$ cat src/rtl/mips_fetch_pkg.sv
// Shared types and constants for the MIPS instruction fetch stage.
package mips_fetch_pkg;

   localparam int MIPS_WORD_W      = 32;
   localparam int MIPS_INSTR_BYTES = 4;

   localparam logic [MIPS_WORD_W-1:0] MIPS_NOP = 32'h0000_0000;

   typedef struct packed {
      logic [MIPS_WORD_W-1:0] pc;
      logic [MIPS_WORD_W-1:0] word;
   } fetch_entry_t;

   function automatic logic [MIPS_WORD_W-1:0] word_align(
      input logic [MIPS_WORD_W-1:0] a
   );
      return a & ~32'h3;
   endfunction

endpackage

$ cat src/rtl/mips_fetch_fifo.sv
// Small in-order FIFO with synchronous flush; used for the
// instruction queue and for the in-flight address queue.
module mips_fetch_fifo
   import mips_fetch_pkg::*;
#(
   parameter int DEPTH = 4,
   parameter int W     = 32,
   localparam int AW   = $clog2(DEPTH)
) (
   input  logic          clk,
   input  logic          nrst,
   input  logic          flush,
   input  logic          push,
   input  logic          pop,
   input  logic [W-1:0]  din,
   output logic [W-1:0]  head,
   output logic [AW:0]   count
);

   logic [W-1:0]  mem [DEPTH];
   logic [AW-1:0] rd_ptr;
   logic [AW-1:0] wr_ptr;

   assign head = mem[rd_ptr];

   always_ff @(posedge clk) begin
      if (!nrst) begin
         rd_ptr <= '0;
         wr_ptr <= '0;
         count  <= '0;
      end else if (flush) begin
         rd_ptr <= '0;
         wr_ptr <= '0;
         count  <= '0;
      end else begin
         if (push)
            wr_ptr <= wr_ptr + AW'(1);
         if (pop)
            rd_ptr <= rd_ptr + AW'(1);
         count <= count + (AW+1)'(push) - (AW+1)'(pop);
      end
   end

   // Storage needs no reset; outputs are qualified by count.
   always_ff @(posedge clk) begin
      if (nrst && !flush && push)
         mem[wr_ptr] <= din;
   end

endmodule

$ cat src/rtl/mips_fetch_unit.sv
// MIPS fetch stage: PC, pipelined imem requests, in-order queue.
// Optional MIPS_FETCH_BYPASS_EN forwards responses into an empty queue.
module mips_fetch_unit
   import mips_fetch_pkg::*;
#(
   parameter logic [31:0] RESET_PC = 32'h0000_0000,
   parameter int          DEPTH    = 4
) (
   input  logic                   clk,
   input  logic                   nrst,
   input  logic                   redirect,
   input  logic [MIPS_WORD_W-1:0] redirect_pc,
   output logic                   imem_req,
   output logic [MIPS_WORD_W-1:0] imem_addr,
   input  logic                   imem_gnt,
   input  logic                   imem_rvalid,
   input  logic [MIPS_WORD_W-1:0] imem_rdata,
   output logic                   inst_valid,
   output logic [MIPS_WORD_W-1:0] inst,
   output logic [MIPS_WORD_W-1:0] inst_pc,
   input  logic                   inst_ready
);

   localparam int CW = $clog2(DEPTH) + 1;
   localparam logic [CW:0] FULL = (CW+1)'(DEPTH);

   logic [MIPS_WORD_W-1:0] fetch_pc;
   logic [CW-1:0]          outstanding;
   logic [CW-1:0]          discard;
   logic [CW-1:0]          q_count;
   logic [CW-1:0]          pcq_count;
   logic [MIPS_WORD_W-1:0] pcq_head;
   fetch_entry_t           q_head;
   fetch_entry_t           q_din;
   logic                   rv;
   logic                   keep;
   logic                   gnt;
   logic                   q_push;
   logic                   q_pop;
   logic                   pcq_pop;

   // Responses with nothing outstanding are protocol errors and ignored.
   assign rv   = imem_rvalid && (outstanding != '0);
   assign keep = rv && (discard == '0) && !redirect;

   assign imem_req = nrst && !redirect &&
                     (({1'b0, q_count} + {1'b0, outstanding}) < FULL);
   assign imem_addr = fetch_pc;
   assign gnt       = imem_req && imem_gnt;

   assign pcq_pop = keep && (pcq_count != '0);
   assign q_din   = '{pc: pcq_head, word: imem_rdata};

`ifdef MIPS_FETCH_BYPASS_EN
   logic byp;

   assign byp        = keep && (q_count == '0);
   assign inst_valid = (q_count != '0) || byp;
   assign inst       = byp ? imem_rdata :
                       (q_count != '0) ? q_head.word : MIPS_NOP;
   assign inst_pc    = byp ? pcq_head :
                       (q_count != '0) ? q_head.pc : '0;
   assign q_pop      = (q_count != '0) && inst_ready;
   assign q_push     = keep && !(byp && inst_ready);
`else
   assign inst_valid = (q_count != '0);
   assign inst       = inst_valid ? q_head.word : MIPS_NOP;
   assign inst_pc    = inst_valid ? q_head.pc : '0;
   assign q_pop      = inst_valid && inst_ready;
   assign q_push     = keep;
`endif

   always_ff @(posedge clk) begin
      if (!nrst) begin
         fetch_pc    <= RESET_PC;
         outstanding <= '0;
         discard     <= '0;
      end else if (redirect) begin
         // Everything still in flight after this cycle is stale.
         fetch_pc    <= word_align(redirect_pc);
         outstanding <= outstanding - CW'(rv);
         discard     <= outstanding - CW'(rv);
      end else begin
         if (gnt)
            fetch_pc <= fetch_pc + 32'(MIPS_INSTR_BYTES);
         outstanding <= outstanding + CW'(gnt) - CW'(rv);
         if (rv && (discard != '0))
            discard <= discard - CW'(1);
      end
   end

   mips_fetch_fifo #(
      .DEPTH (DEPTH),
      .W     ($bits(fetch_entry_t))
   ) u_inst_q (
      .clk   (clk),
      .nrst  (nrst),
      .flush (redirect),
      .push  (q_push),
      .pop   (q_pop),
      .din   (q_din),
      .head  (q_head),
      .count (q_count)
   );

   mips_fetch_fifo #(
      .DEPTH (DEPTH),
      .W     (MIPS_WORD_W)
   ) u_pc_q (
      .clk   (clk),
      .nrst  (nrst),
      .flush (redirect),
      .push  (gnt),
      .pop   (pcq_pop),
      .din   (fetch_pc),
      .head  (pcq_head),
      .count (pcq_count)
   );

endmodule

$ cat config.mk
export PLATFORM = asap7
export DESIGN_NAME = mips_fetch_unit
export DESIGN_NICKNAME = d
export VERILOG_FILES = /design/src/rtl/mips_fetch_pkg.sv /design/src/rtl/mips_fetch_fifo.sv /design/src/rtl/mips_fetch_unit.sv
export SDC_FILE = /design/constraint.sdc
export NUM_CORES = 1
export LEC_CHECK = 0
export BUFFER_PORTS_ARGS = -buffer_cell BUFx2_ASAP7_75t_R
export CORE_UTILIZATION = 45
export CORNER = BC
export DETAILED_ROUTE_END_ITERATION = 8
export PLACE_DENSITY = 0.61
export SLEW_MARGIN = 20
export SYNTH_ARGS = -nofsm -noshare
export SYNTH_HDL_FRONTEND = slang
export SYNTH_SLANG_ARGS = --single-unit
$ cat constraint.sdc
# times in ps, capacitances in fF
create_clock -name clk -period 310 [get_ports clk]
set_input_delay 31 -clock clk [delete_from_list [all_inputs] [get_ports clk]]
set_output_delay 31 -clock clk [all_outputs]
set_load 0.5 [all_outputs]
# Word-level counts from Yosys, hierarchy flattened
# Memories as Yosys holds them, arrays and structs flattened. A register that Yosys moved wholly into a read port is not among the register bits.
# Cells that the tools add are included.
# W data, S select, Z words.
dict set report word_totals {
  regBits 52
  ramBits 384
  input_bits 70
  out_inout_bits 98
  elab_cells 63
  n_memories 2
}
# memory depth word_bits rd rd_clocked_by_memory_dff write_ports line_no
set mem_list {}
lappend mem_list {u_inst_q.mem 4 64 1 1 1 mips_fetch_fifo.sv:20} ;# logic [W-1:0] mem [DEPTH];
lappend mem_list {u_pc_q.mem 4 32 1 1 1 mips_fetch_fifo.sv:20}
dict set report classes {
  addsub 14
  n_lt_le_gt_ge 1
  muxes 15
  n_bitwise 1
  reduce_logical 20
}
# operator n
set op_table {}
lappend op_table {{$mux W32} 4}
lappend op_table {{$add A32 B3 Y32 const B} 1}
lappend op_table {{$reduce_bool A3 Y1} 4}
lappend op_table {{$sub A3 B1 Y3} 4}
lappend op_table {{$logic_and A1 B1 Y1} 11}
lappend op_table {{$add A3 B1 Y3} 3}
lappend op_table {{$mux W3} 3}
lappend op_table {{$add A2 B1 Y2 const B} 4}
lappend op_table {{$mux W2} 4}
lappend op_table {{$add A3 B3 Y4} 1}
lappend op_table {{$lt A4 B3 Y1 const B} 1}
lappend op_table {{$mux W1} 4}
lappend op_table {{$reduce_bool A2 Y1} 2}
lappend op_table {{$logic_not A3 Y1} 1}
lappend op_table {{$sub A3 B1 Y3 const B} 1}
lappend op_table {{$reduce_or A2 Y1} 1}
lappend op_table {{$logic_not A1 Y1} 1}
lappend op_table {{$not A1 Y1} 1}

# Depth between registers and ports, before layout
# Gate-level depths: netlist (run 1).
dict set report depth {
  word_depth 7
  depth_mapped 11
  mapped_depth_nobuf 9
}

# Modules after synthesis
# Synthesis (run 1) repeated with hierarchy kept, for this count alone.
dict set report unflattened {
  cells_unflattened 2432
  hier_area_um2 309.446
}
# module instances cells_per_inst area_per_inst_um2 seq_area_each_um2
set by_module_without_submodules {}
lappend by_module_without_submodules {{mips_fetch_fifo (u_inst_q)} 1 1359 176.899 77.274}
lappend by_module_without_submodules {{mips_fetch_fifo (u_pc_q)} 1 701 91.402 39.949}
lappend by_module_without_submodules {mips_fetch_unit 1 372 41.145 10.498}

# Worst setup path after synthesis (run 1)
# Ideal clock, no wire load.
dict set report synth_timing {
  path_kind {reg2reg}
  start {register outstanding[1]}
  end {register u_pc_q.count[2]}
  setup_ps 15.0
  t_arrival_ps 269.2
  t_required_ps 295.0
  slack_ps 25.7
  path_stages_with_launch 12
  n_path_buf 2
  synth_period_minus_slack_ps 284.3
  cell_sequence {DFFHQNx1 BUFx6f AND3x1 OR5x1 BUFx6f OR3x1 NAND2x1 AND2x2 FAx1 XNOR2x2 XNOR2x2 AND2x2}
}
dict set report synth_via {
  elab_chain_len 6
  elab_cells_between_ends 11
  classes_between {3 x add/sub; 1 x order compare; 7 x reduce/logical}
}
# item line_no
set synth_rtl {}
lappend synth_rtl {{start, declared} mips_fetch_unit.sv:28} ;# logic [CW-1:0] outstanding;
lappend synth_rtl {{start signal, assigned} mips_fetch_unit.sv:81} ;# outstanding <= outstanding - CW'(rv);
lappend synth_rtl {{start signal, assigned} mips_fetch_unit.sv:86} ;# outstanding <= outstanding + CW'(gnt) - CW'(rv);
lappend synth_rtl {{$add A3 B3 Y4 or $reduce_bool A3 Y1 (tied branches)} {mips_fetch_unit.sv:47, mips_fetch_unit.sv:43}}
lappend synth_rtl {{$lt A4 B3 Y1 or $logic_and A1 B1 Y1 (tied branches)} {mips_fetch_unit.sv:47, mips_fetch_unit.sv:43}}
lappend synth_rtl {{$logic_and A1 B1 Y1, on equally long branches} {mips_fetch_unit.sv:46, mips_fetch_unit.sv:44}}
lappend synth_rtl {{$logic_and A1 B1 Y1, on equally long branches} {mips_fetch_unit.sv:49, mips_fetch_unit.sv:44}}
lappend synth_rtl {{$add A3 B1 Y3 or $logic_and A1 B1 Y1 (tied branches)} {mips_fetch_fifo.sv:40, mips_fetch_unit.sv:51}}
lappend synth_rtl {{$sub A3 B1 Y3 (*)} mips_fetch_fifo.sv:40} ;# count <= count + (AW+1)'(push) - (AW+1)'(pop);
lappend synth_rtl {{end signal, assigned} mips_fetch_fifo.sv:40}
lappend synth_rtl {{end, declared} mips_fetch_fifo.sv:17} ;# output logic [AW:0] count
# Mark *: on every way between the ends. The rest lies on a longest branch, timed or not.
# A chain may end at the register's enable or synchronous reset.

==> results.cfg, run 1 <==
[worst_setup_path]
r2r_slack_ps = 36
path_buf_inv = 2
crit_chain = BUFx10, OA211x2, OA21x2, BUFx2
startpoint_type = flop
reg2reg_depth = 7
crit_path_end_kind = primary output
timing.rr.end = u_inst_q.mem[1][25]
required_ps = 279
cp_slowest_cell = DFFHQNx3
cpLargestDelayFamily = compound AO/OA/AOI/OAI gates
crit_type = reg2out
worstPathMaxFanout = 91
r2r_start = discard[1]
max_stage_delay_ps = 58
critPathArrivalTime_ps = 284

[layout]
drive_above_1_share_pct = 45.69
nets = 2646
num_antenna_cells = 0
syn2layout_area_growth_pct = 11.91
fin_cells = 2823
utilization_pct = 50.86

[routing]
drt-initial-drc-count = 456
routed-wl-m3_um = 3001
num_vias = 20550
wl_per_cell_um = 2.250
wirelength_um = 6351
drc = 0
dr_wl_m4_um = 518
vias_per_cell = 7.279
drt-m2-wl_um = 2733
drtAntennaViolNets = 0
dr.pass1.iters = 4

[grt]
grt_pass1_wl_um = 9858
grt_max_degree = 117
grt_use_total_pct = 9.817
grt_pass1_vias = 18930
overflow = 0

[clocking]
cts_tree = done
path_clk_slew_ps = 16
numCtsBuffers = 23
cts_buffer_depth = 3
htreeDepth = 1
insertion_delay_ps = 72
clkSinkCount = 422
cts-root-buf = BUFx8

[min_path]
hold_path_class = in2reg
holdPathEnd = imem_addr[29]
worstHoldStart = redirect_pc[29]
hold_path_depth = 5

[run]
maxCapViolCount = 0

[logic_synthesis]
synth_top_area_cell = DFFHQNx1
ys_ff_latch = 422
netlist-cell-type-count = 38
synthFlopType = DFFHQNx1
ys_async_sr_fraction_pct = 0
synth_area_leaders = DFFHQNx1 (42%), OA21x2 (13%), NAND2x1 (12%)
syn-instance-count = 2318
syn_avg_cell_area_um2 = 0.1271
synth-simple-area-share_pct = 21.37
syn_area_um2 = 294.6
ys_warn_count = 1
synth_seq_area_share_pct = 41.76
yosys-top-cells-count = DFFHQNx1 (422), NAND2x1 (397), OA21x2 (366)
synth_compound_area_share_pct = 27.08
synthXorXnorAreaFrac_pct = 0.5987
synthAdderAreaFrac_pct = 0.3414
synth_comb_area_leader = compound AO/OA/AOI/OAI gates
synth_top_area_share_pct = 41.76
yosysMostFrequentCell = DFFHQNx1

[timing]
fin_skew_ps = 8.521
rsz0062_at_grt = false
timing.final.crit_period_ps = 315.3
slew_headroom_pct = 53.45
hold_viol = 0
max_freq_mhz = 3171
period_share_pct = 101.7
setup_violations = 9
fin_ws_ps = -5.348
tightestPinTransition_ps = 149.0
drv_slew = 0

[status]
failed_checks = negative setup slack
status = finished, violations left

[power]
powerDensity_nw_per_um2 = 18090
p_leak_nw = 231.5
peakVddDrop_mv = 6.739

[die]
core-area_um2 = 648.3
initial_utilization_pct = 45.45
dieArea_um2 = 761.1
die_h_um = 27.59
io_pins = 168
fp.dieW_um = 27.59
num_rows = 94

[place]
placed_cells = 2573
dp_hpwl_um = 3903
routabilityCongestion = 0.5331
portBuffers = 161
[per-layer routing]
| layer | part of all wire (%) | GRT usage, % | up-vias |
|---|---|---|---|
| M6 | 0 | 0 | 0 |
| M3 | 47 | 19.67 | 931 |
| M4 | 8.2 | 1.732 | 100 |
| M2 | 43 | 25.11 | 11360 |
| M7 | 0 | 0 | - |
| M5 | 1.5 | 1.211 | 0 |
| M1 | - | - | 8153 |
[sequential cells by signal, summed over array words and instances (netlist names), named ones only]
register and cells:
imem_addr 30, u_pc_q.mem 120, u_pc_q.count 3, u_pc_q.rd_ptr 2, u_inst_q.count 3, u_inst_q.rd_ptr 2
u_inst_q.mem 248, u_pc_q.wr_ptr 2, discard 3, u_inst_q.wr_ptr 2, outstanding 3
[cell type report]
class | count | area (um2)
Tie cell | 4 | 0.1750
Inverter | 239 | 10.45
Timing Repair Buffer | 419 | 33.39
Multi-Input combinational cell | 1464 | 145.9
Fill cell | 3290 | 318.5
Sequential cell | 422 | 123.1
Clock buffer | 39 | 9.769
Tap cell | 236 | 6.882
[worst reg2reg max path: stages (launching register included)]
cell and delay [ps]:
DFFHQNx1 49, NAND2x1 13, OR5x1 50, BUFx3 30
OR4x1 31, BUFx6f 29, OA21x2 50, BUFx2 14
[through the flow]
stage | power [mW] | cell area, um2 | hold WS [ps] | setup TNS (ps) | setup slack (ps)
after global placement | 4.328 | 303.6 | 37.24 | 0 | 38.77
after floorplan | 4.160 | 294.8 | 33.63 | 0 | 25.75
after global routing | 6.126 | 329.7 | 1.204 | 0 | 2.612
after detailed placement | 4.345 | 303.6 | 37.55 | 0 | 37.00
after CTS | 5.980 | 328.3 | 0.1597 | 0 | 12.08
final | 5.964 | 329.7 | 6.081 | -32.56 | -5.348
[worst max-delay path by stage]
stage,start,end,depth (start not counted)
detailed placement,redirect,u_pc_q.mem[2][26],8
CTS,flop,inst[8],4
global route,flop,inst[26],6
floorplan,outstanding[1],u_pc_q.count[2],11
global placement,redirect,u_pc_q.count[2],9
finish,flop,inst[6],4
[cell usage in the layout (no fill, tap or decap), types with 30 or more instances in the layout]
| cell | n |
|---|---|
| DFFHQNx1 | 420 |
| NAND2x1 | 393 |
| BUFx2 | 370 |
| OA21x2 | 366 |
| INVx1 | 239 |
| OA211x2 | 163 |
| AND2x2 | 107 |
| AO21x1 | 102 |
| AOI21x1 | 63 |
| OR2x2 | 53 |
| NOR2x1 | 47 |
| AND3x1 | 31 |
| BUFx3 | 30 |
[where the power goes]
part           total, mW  switching, mW  internal [mW]
combinational       1.52          0.592          0.927
sequential          2.85          0.247           2.61
clock               1.59          0.716          0.876
total               5.96           1.56           4.41
[kinds of logic after synthesis]
kind of cell	after synthesis
AOI/OAI and AO/OA	741
and+or+nand+nor	706
buffers and inverters	431
DFF	422
xor gates and xnor gates	11
adders and majority gates	6
other	1
[timing repair]
| action | in CTS | in global routing |
|---|---|---|
| hold endpoints to repair | 166 | 2 |
| resized for setup | 0 | 6 |
| setup buffers | 0 | 3 |
| hold buffers | 204 | 1 |
| setup endpoints to repair | 0 | 34 |
(Power assumes the default switching activity.)
==> run 2: changes to the inputs <==
--- a/config.mk
+++ b/config.mk
@@ -9,7 +9,8 @@
 export CORE_UTILIZATION = 45
 export CORNER = BC
 export DETAILED_ROUTE_END_ITERATION = 8
-export PLACE_DENSITY = 0.61
+export GPL_TIMING_DRIVEN = 0
+export PLACE_DENSITY_LB_ADDON = 0.12
 export SLEW_MARGIN = 20
 export SYNTH_ARGS = -nofsm -noshare
 export SYNTH_HDL_FRONTEND = slang
==> run 2 against run 1 <==
Effect of this change: the run now ends clean; die area unchanged; sequential share of layout area down 0.82 points; critical path depth is 6 higher; sequential power is essentially flat; via count up 2.9%; register-to-register slack got worse by 29 ps; first-iteration DRC count decreased by 12%; combinational power rose by 3%; clock-buffer cell count is 4 lower; core utilization rose by 1.1 points; largest cell class unchanged.
==> results.cfg, run 2 (synthesis results as in run 1) <==
[power]
finalPower_mw = 5.933
peakVddDrop_mv = 5.908
p_leak_nw = 238.2
powerDensity_nw_per_um2 = 17610

[run]
maxCapViolCount = 0

[worst_setup_path]
crit_path_end_kind = flop
reg2reg_depth = 10
max_stage_delay_ps = 58
cp_slowest_cell = DFFHQNx1
timing.rr.end = u_pc_q.count[2]
cpLargestDelayFamily = simple AND/OR/NAND/NOR gates
critPathArrivalTime_ps = 369
cp_common_cell = AND2x2
crit_chain = OR2x2, MAJx2, BUFx2, AND2x2, BUFx2, AND2x2, FAx1, XNOR2x2, XNOR2x2, AND2x2
path_buf_inv = 2
cp.depth = 10
r2r_slack_ps = 7
r2r_start = u_inst_q.count[0]
required_ps = 376
startpoint_type = flop
worstPathMaxFanout = 10
crit_type = reg2reg

[timing]
tightestPinTransition_ps = 72.12
period_share_pct = 97.79
setup_violations = 0
tns_ps = 0
max_freq_mhz = 3299
fin_skew_ps = 8.246
hold_viol = 0
slew_headroom_pct = 77.46
rsz0062_at_grt = false
timing.final.crit_period_ps = 303.2
drv_slew = 0

[die]
dieArea_um2 = 761.1
core-area_um2 = 648.3
num_rows = 94
die_h_um = 27.59
fp.dieW_um = 27.59
io_pins = 168
initial_utilization_pct = 45.45

[clocking]
path_clk_slew_ps = 16
insertion_delay_ps = 74
cts_tree = done
clkSinkCount = 422
htreeDepth = 1
numCtsBuffers = 23
cts-root-buf = BUFx8
cts_buffer_depth = 3

[layout]
final_common_cell = BUFx2
seq_area_um2 = 123.1
nets = 2775
multiInputGateArea_um2 = 145.7
largest_reg_flops = 248
num-fill-cells = 3442
num_antenna_cells = 0
syn2layout_area_growth_pct = 14.37
largest-register = u_inst_q.mem
drive_above_1_share_pct = 47.96
final_cell_mix = BUFx2 (534), DFFHQNx1 (422), NAND2x1 (397)

[grt]
grt_pass1_wl_um = 10320
overflow = 0
grt_use_total_pct = 10.45
grt_pass1_vias = 19310
grt_max_degree = 25

[min_path]
holdPathEnd = u_inst_q.mem[1][20]
hold_path_depth = 4
worstHoldStart = imem_rdata[20]
hold_path_class = in2reg

[routing]
num_vias = 21150
wirelength_um = 6772
drtAntennaViolNets = 0
wl_per_cell_um = 2.293
drc = 0
dr.pass1.iters = 4
vias_per_cell = 7.161
drt-initial-drc-count = 400

[place]
routabilityCongestion = 0.5646
dp_hpwl_um = 4970
portBuffers = 161

[status]
status = complete, no violations
[run 2: changes by cell type in the layout (fill, tap and decap cells not counted), sizes merged]
cell / delta
BUF: +125
INV: +5
[run 2: routing by layer]
| metal | global-route usage [%] | wire length, um | up-vias |
|---|---|---|---|
| M1 | - | - | 8412 |
| M2 | 25.18 | 2776 | 11620 |
| M3 | 22.20 | 3355 | 1012 |
| M4 | 1.904 | 535 | 97 |
| M5 | 1.295 | 106 | 0 |
| M6 | 0 | 0 | 0 |
| M7 | 0 | 0 | - |
[run 2: layout make-up]
| class | instances | area share [%] |
|---|---|---|
| Multi-Input combinational cell | 1464 | 43.22 |
| Sequential cell | 422 | 36.52 |
| Timing Repair Buffer | 356 | 7.706 |
| Buffer | 192 | 4.621 |
| Inverter | 239 | 3.106 |
| Clock buffer | 35 | 2.626 |
| Tap cell | 236 | 2.042 |
| Clock inverter | 5 | 0.1082 |
| Tie cell | 4 | 0.05192 |
[run 2: repair_timing]
action | CTS | global route
gates resized for setup | 0 | 2
setup buffers | 0 | 1
hold buffers | 194 | 0
endpoints found under the setup margin | 0 | 59
hold endpoints to repair | 162 | 0
[run 2: how the worst max path moves through the flow]
| stage | from | slack, ps | end |
|---|---|---|---|
| detailed placement | outstanding[1] | 9 | u_pc_q.count[2] |
| CTS | flop | 0.6 | inst_pc[18] |
| floorplan | outstanding[1] | 26 | u_pc_q.count[2] |
| global placement | outstanding[1] | 11 | u_pc_q.count[2] |
| finish | u_inst_q.count[0] | 7 | u_pc_q.count[2] |
| global route | u_inst_q.count[0] | 0.6 | u_pc_q.count[2] |
[run 2: power by group]
part | internal, mW | switching [mW]
clock network | 0.795 | 0.735
logic | 0.947 | 0.616
registers | 2.61 | 0.234
[run 2: per-stage QoR]
step | area (um2) | std cells | utilization, % | setup WS [ps] | hold slack, ps
after global routing | 337.0 | 2953 | 51.98 | 0.5765 | 1.275
after detailed placement | 313.4 | 2718 | 48.34 | 9.487 | 37.57
after floorplan | 294.8 | 2321 | - | 25.75 | 33.63
after CTS | 336.8 | 2952 | 51.95 | 0.6007 | 0.04855
final | 337.0 | 2953 | 51.98 | 6.847 | 1.639
after global placement | 313.4 | 2718 | 48.34 | 11.35 | 37.24
[run 2: worst reg2reg max path: cells and delay by family (launching register included)]
family	cells	stage delay (ps)
XOR/XNOR	2	49
flip-flops	1	58
AND/OR/NAND/NOR	4	97
buffers and inverters	2	55
adder cells (fa/ha/maj)	2	38
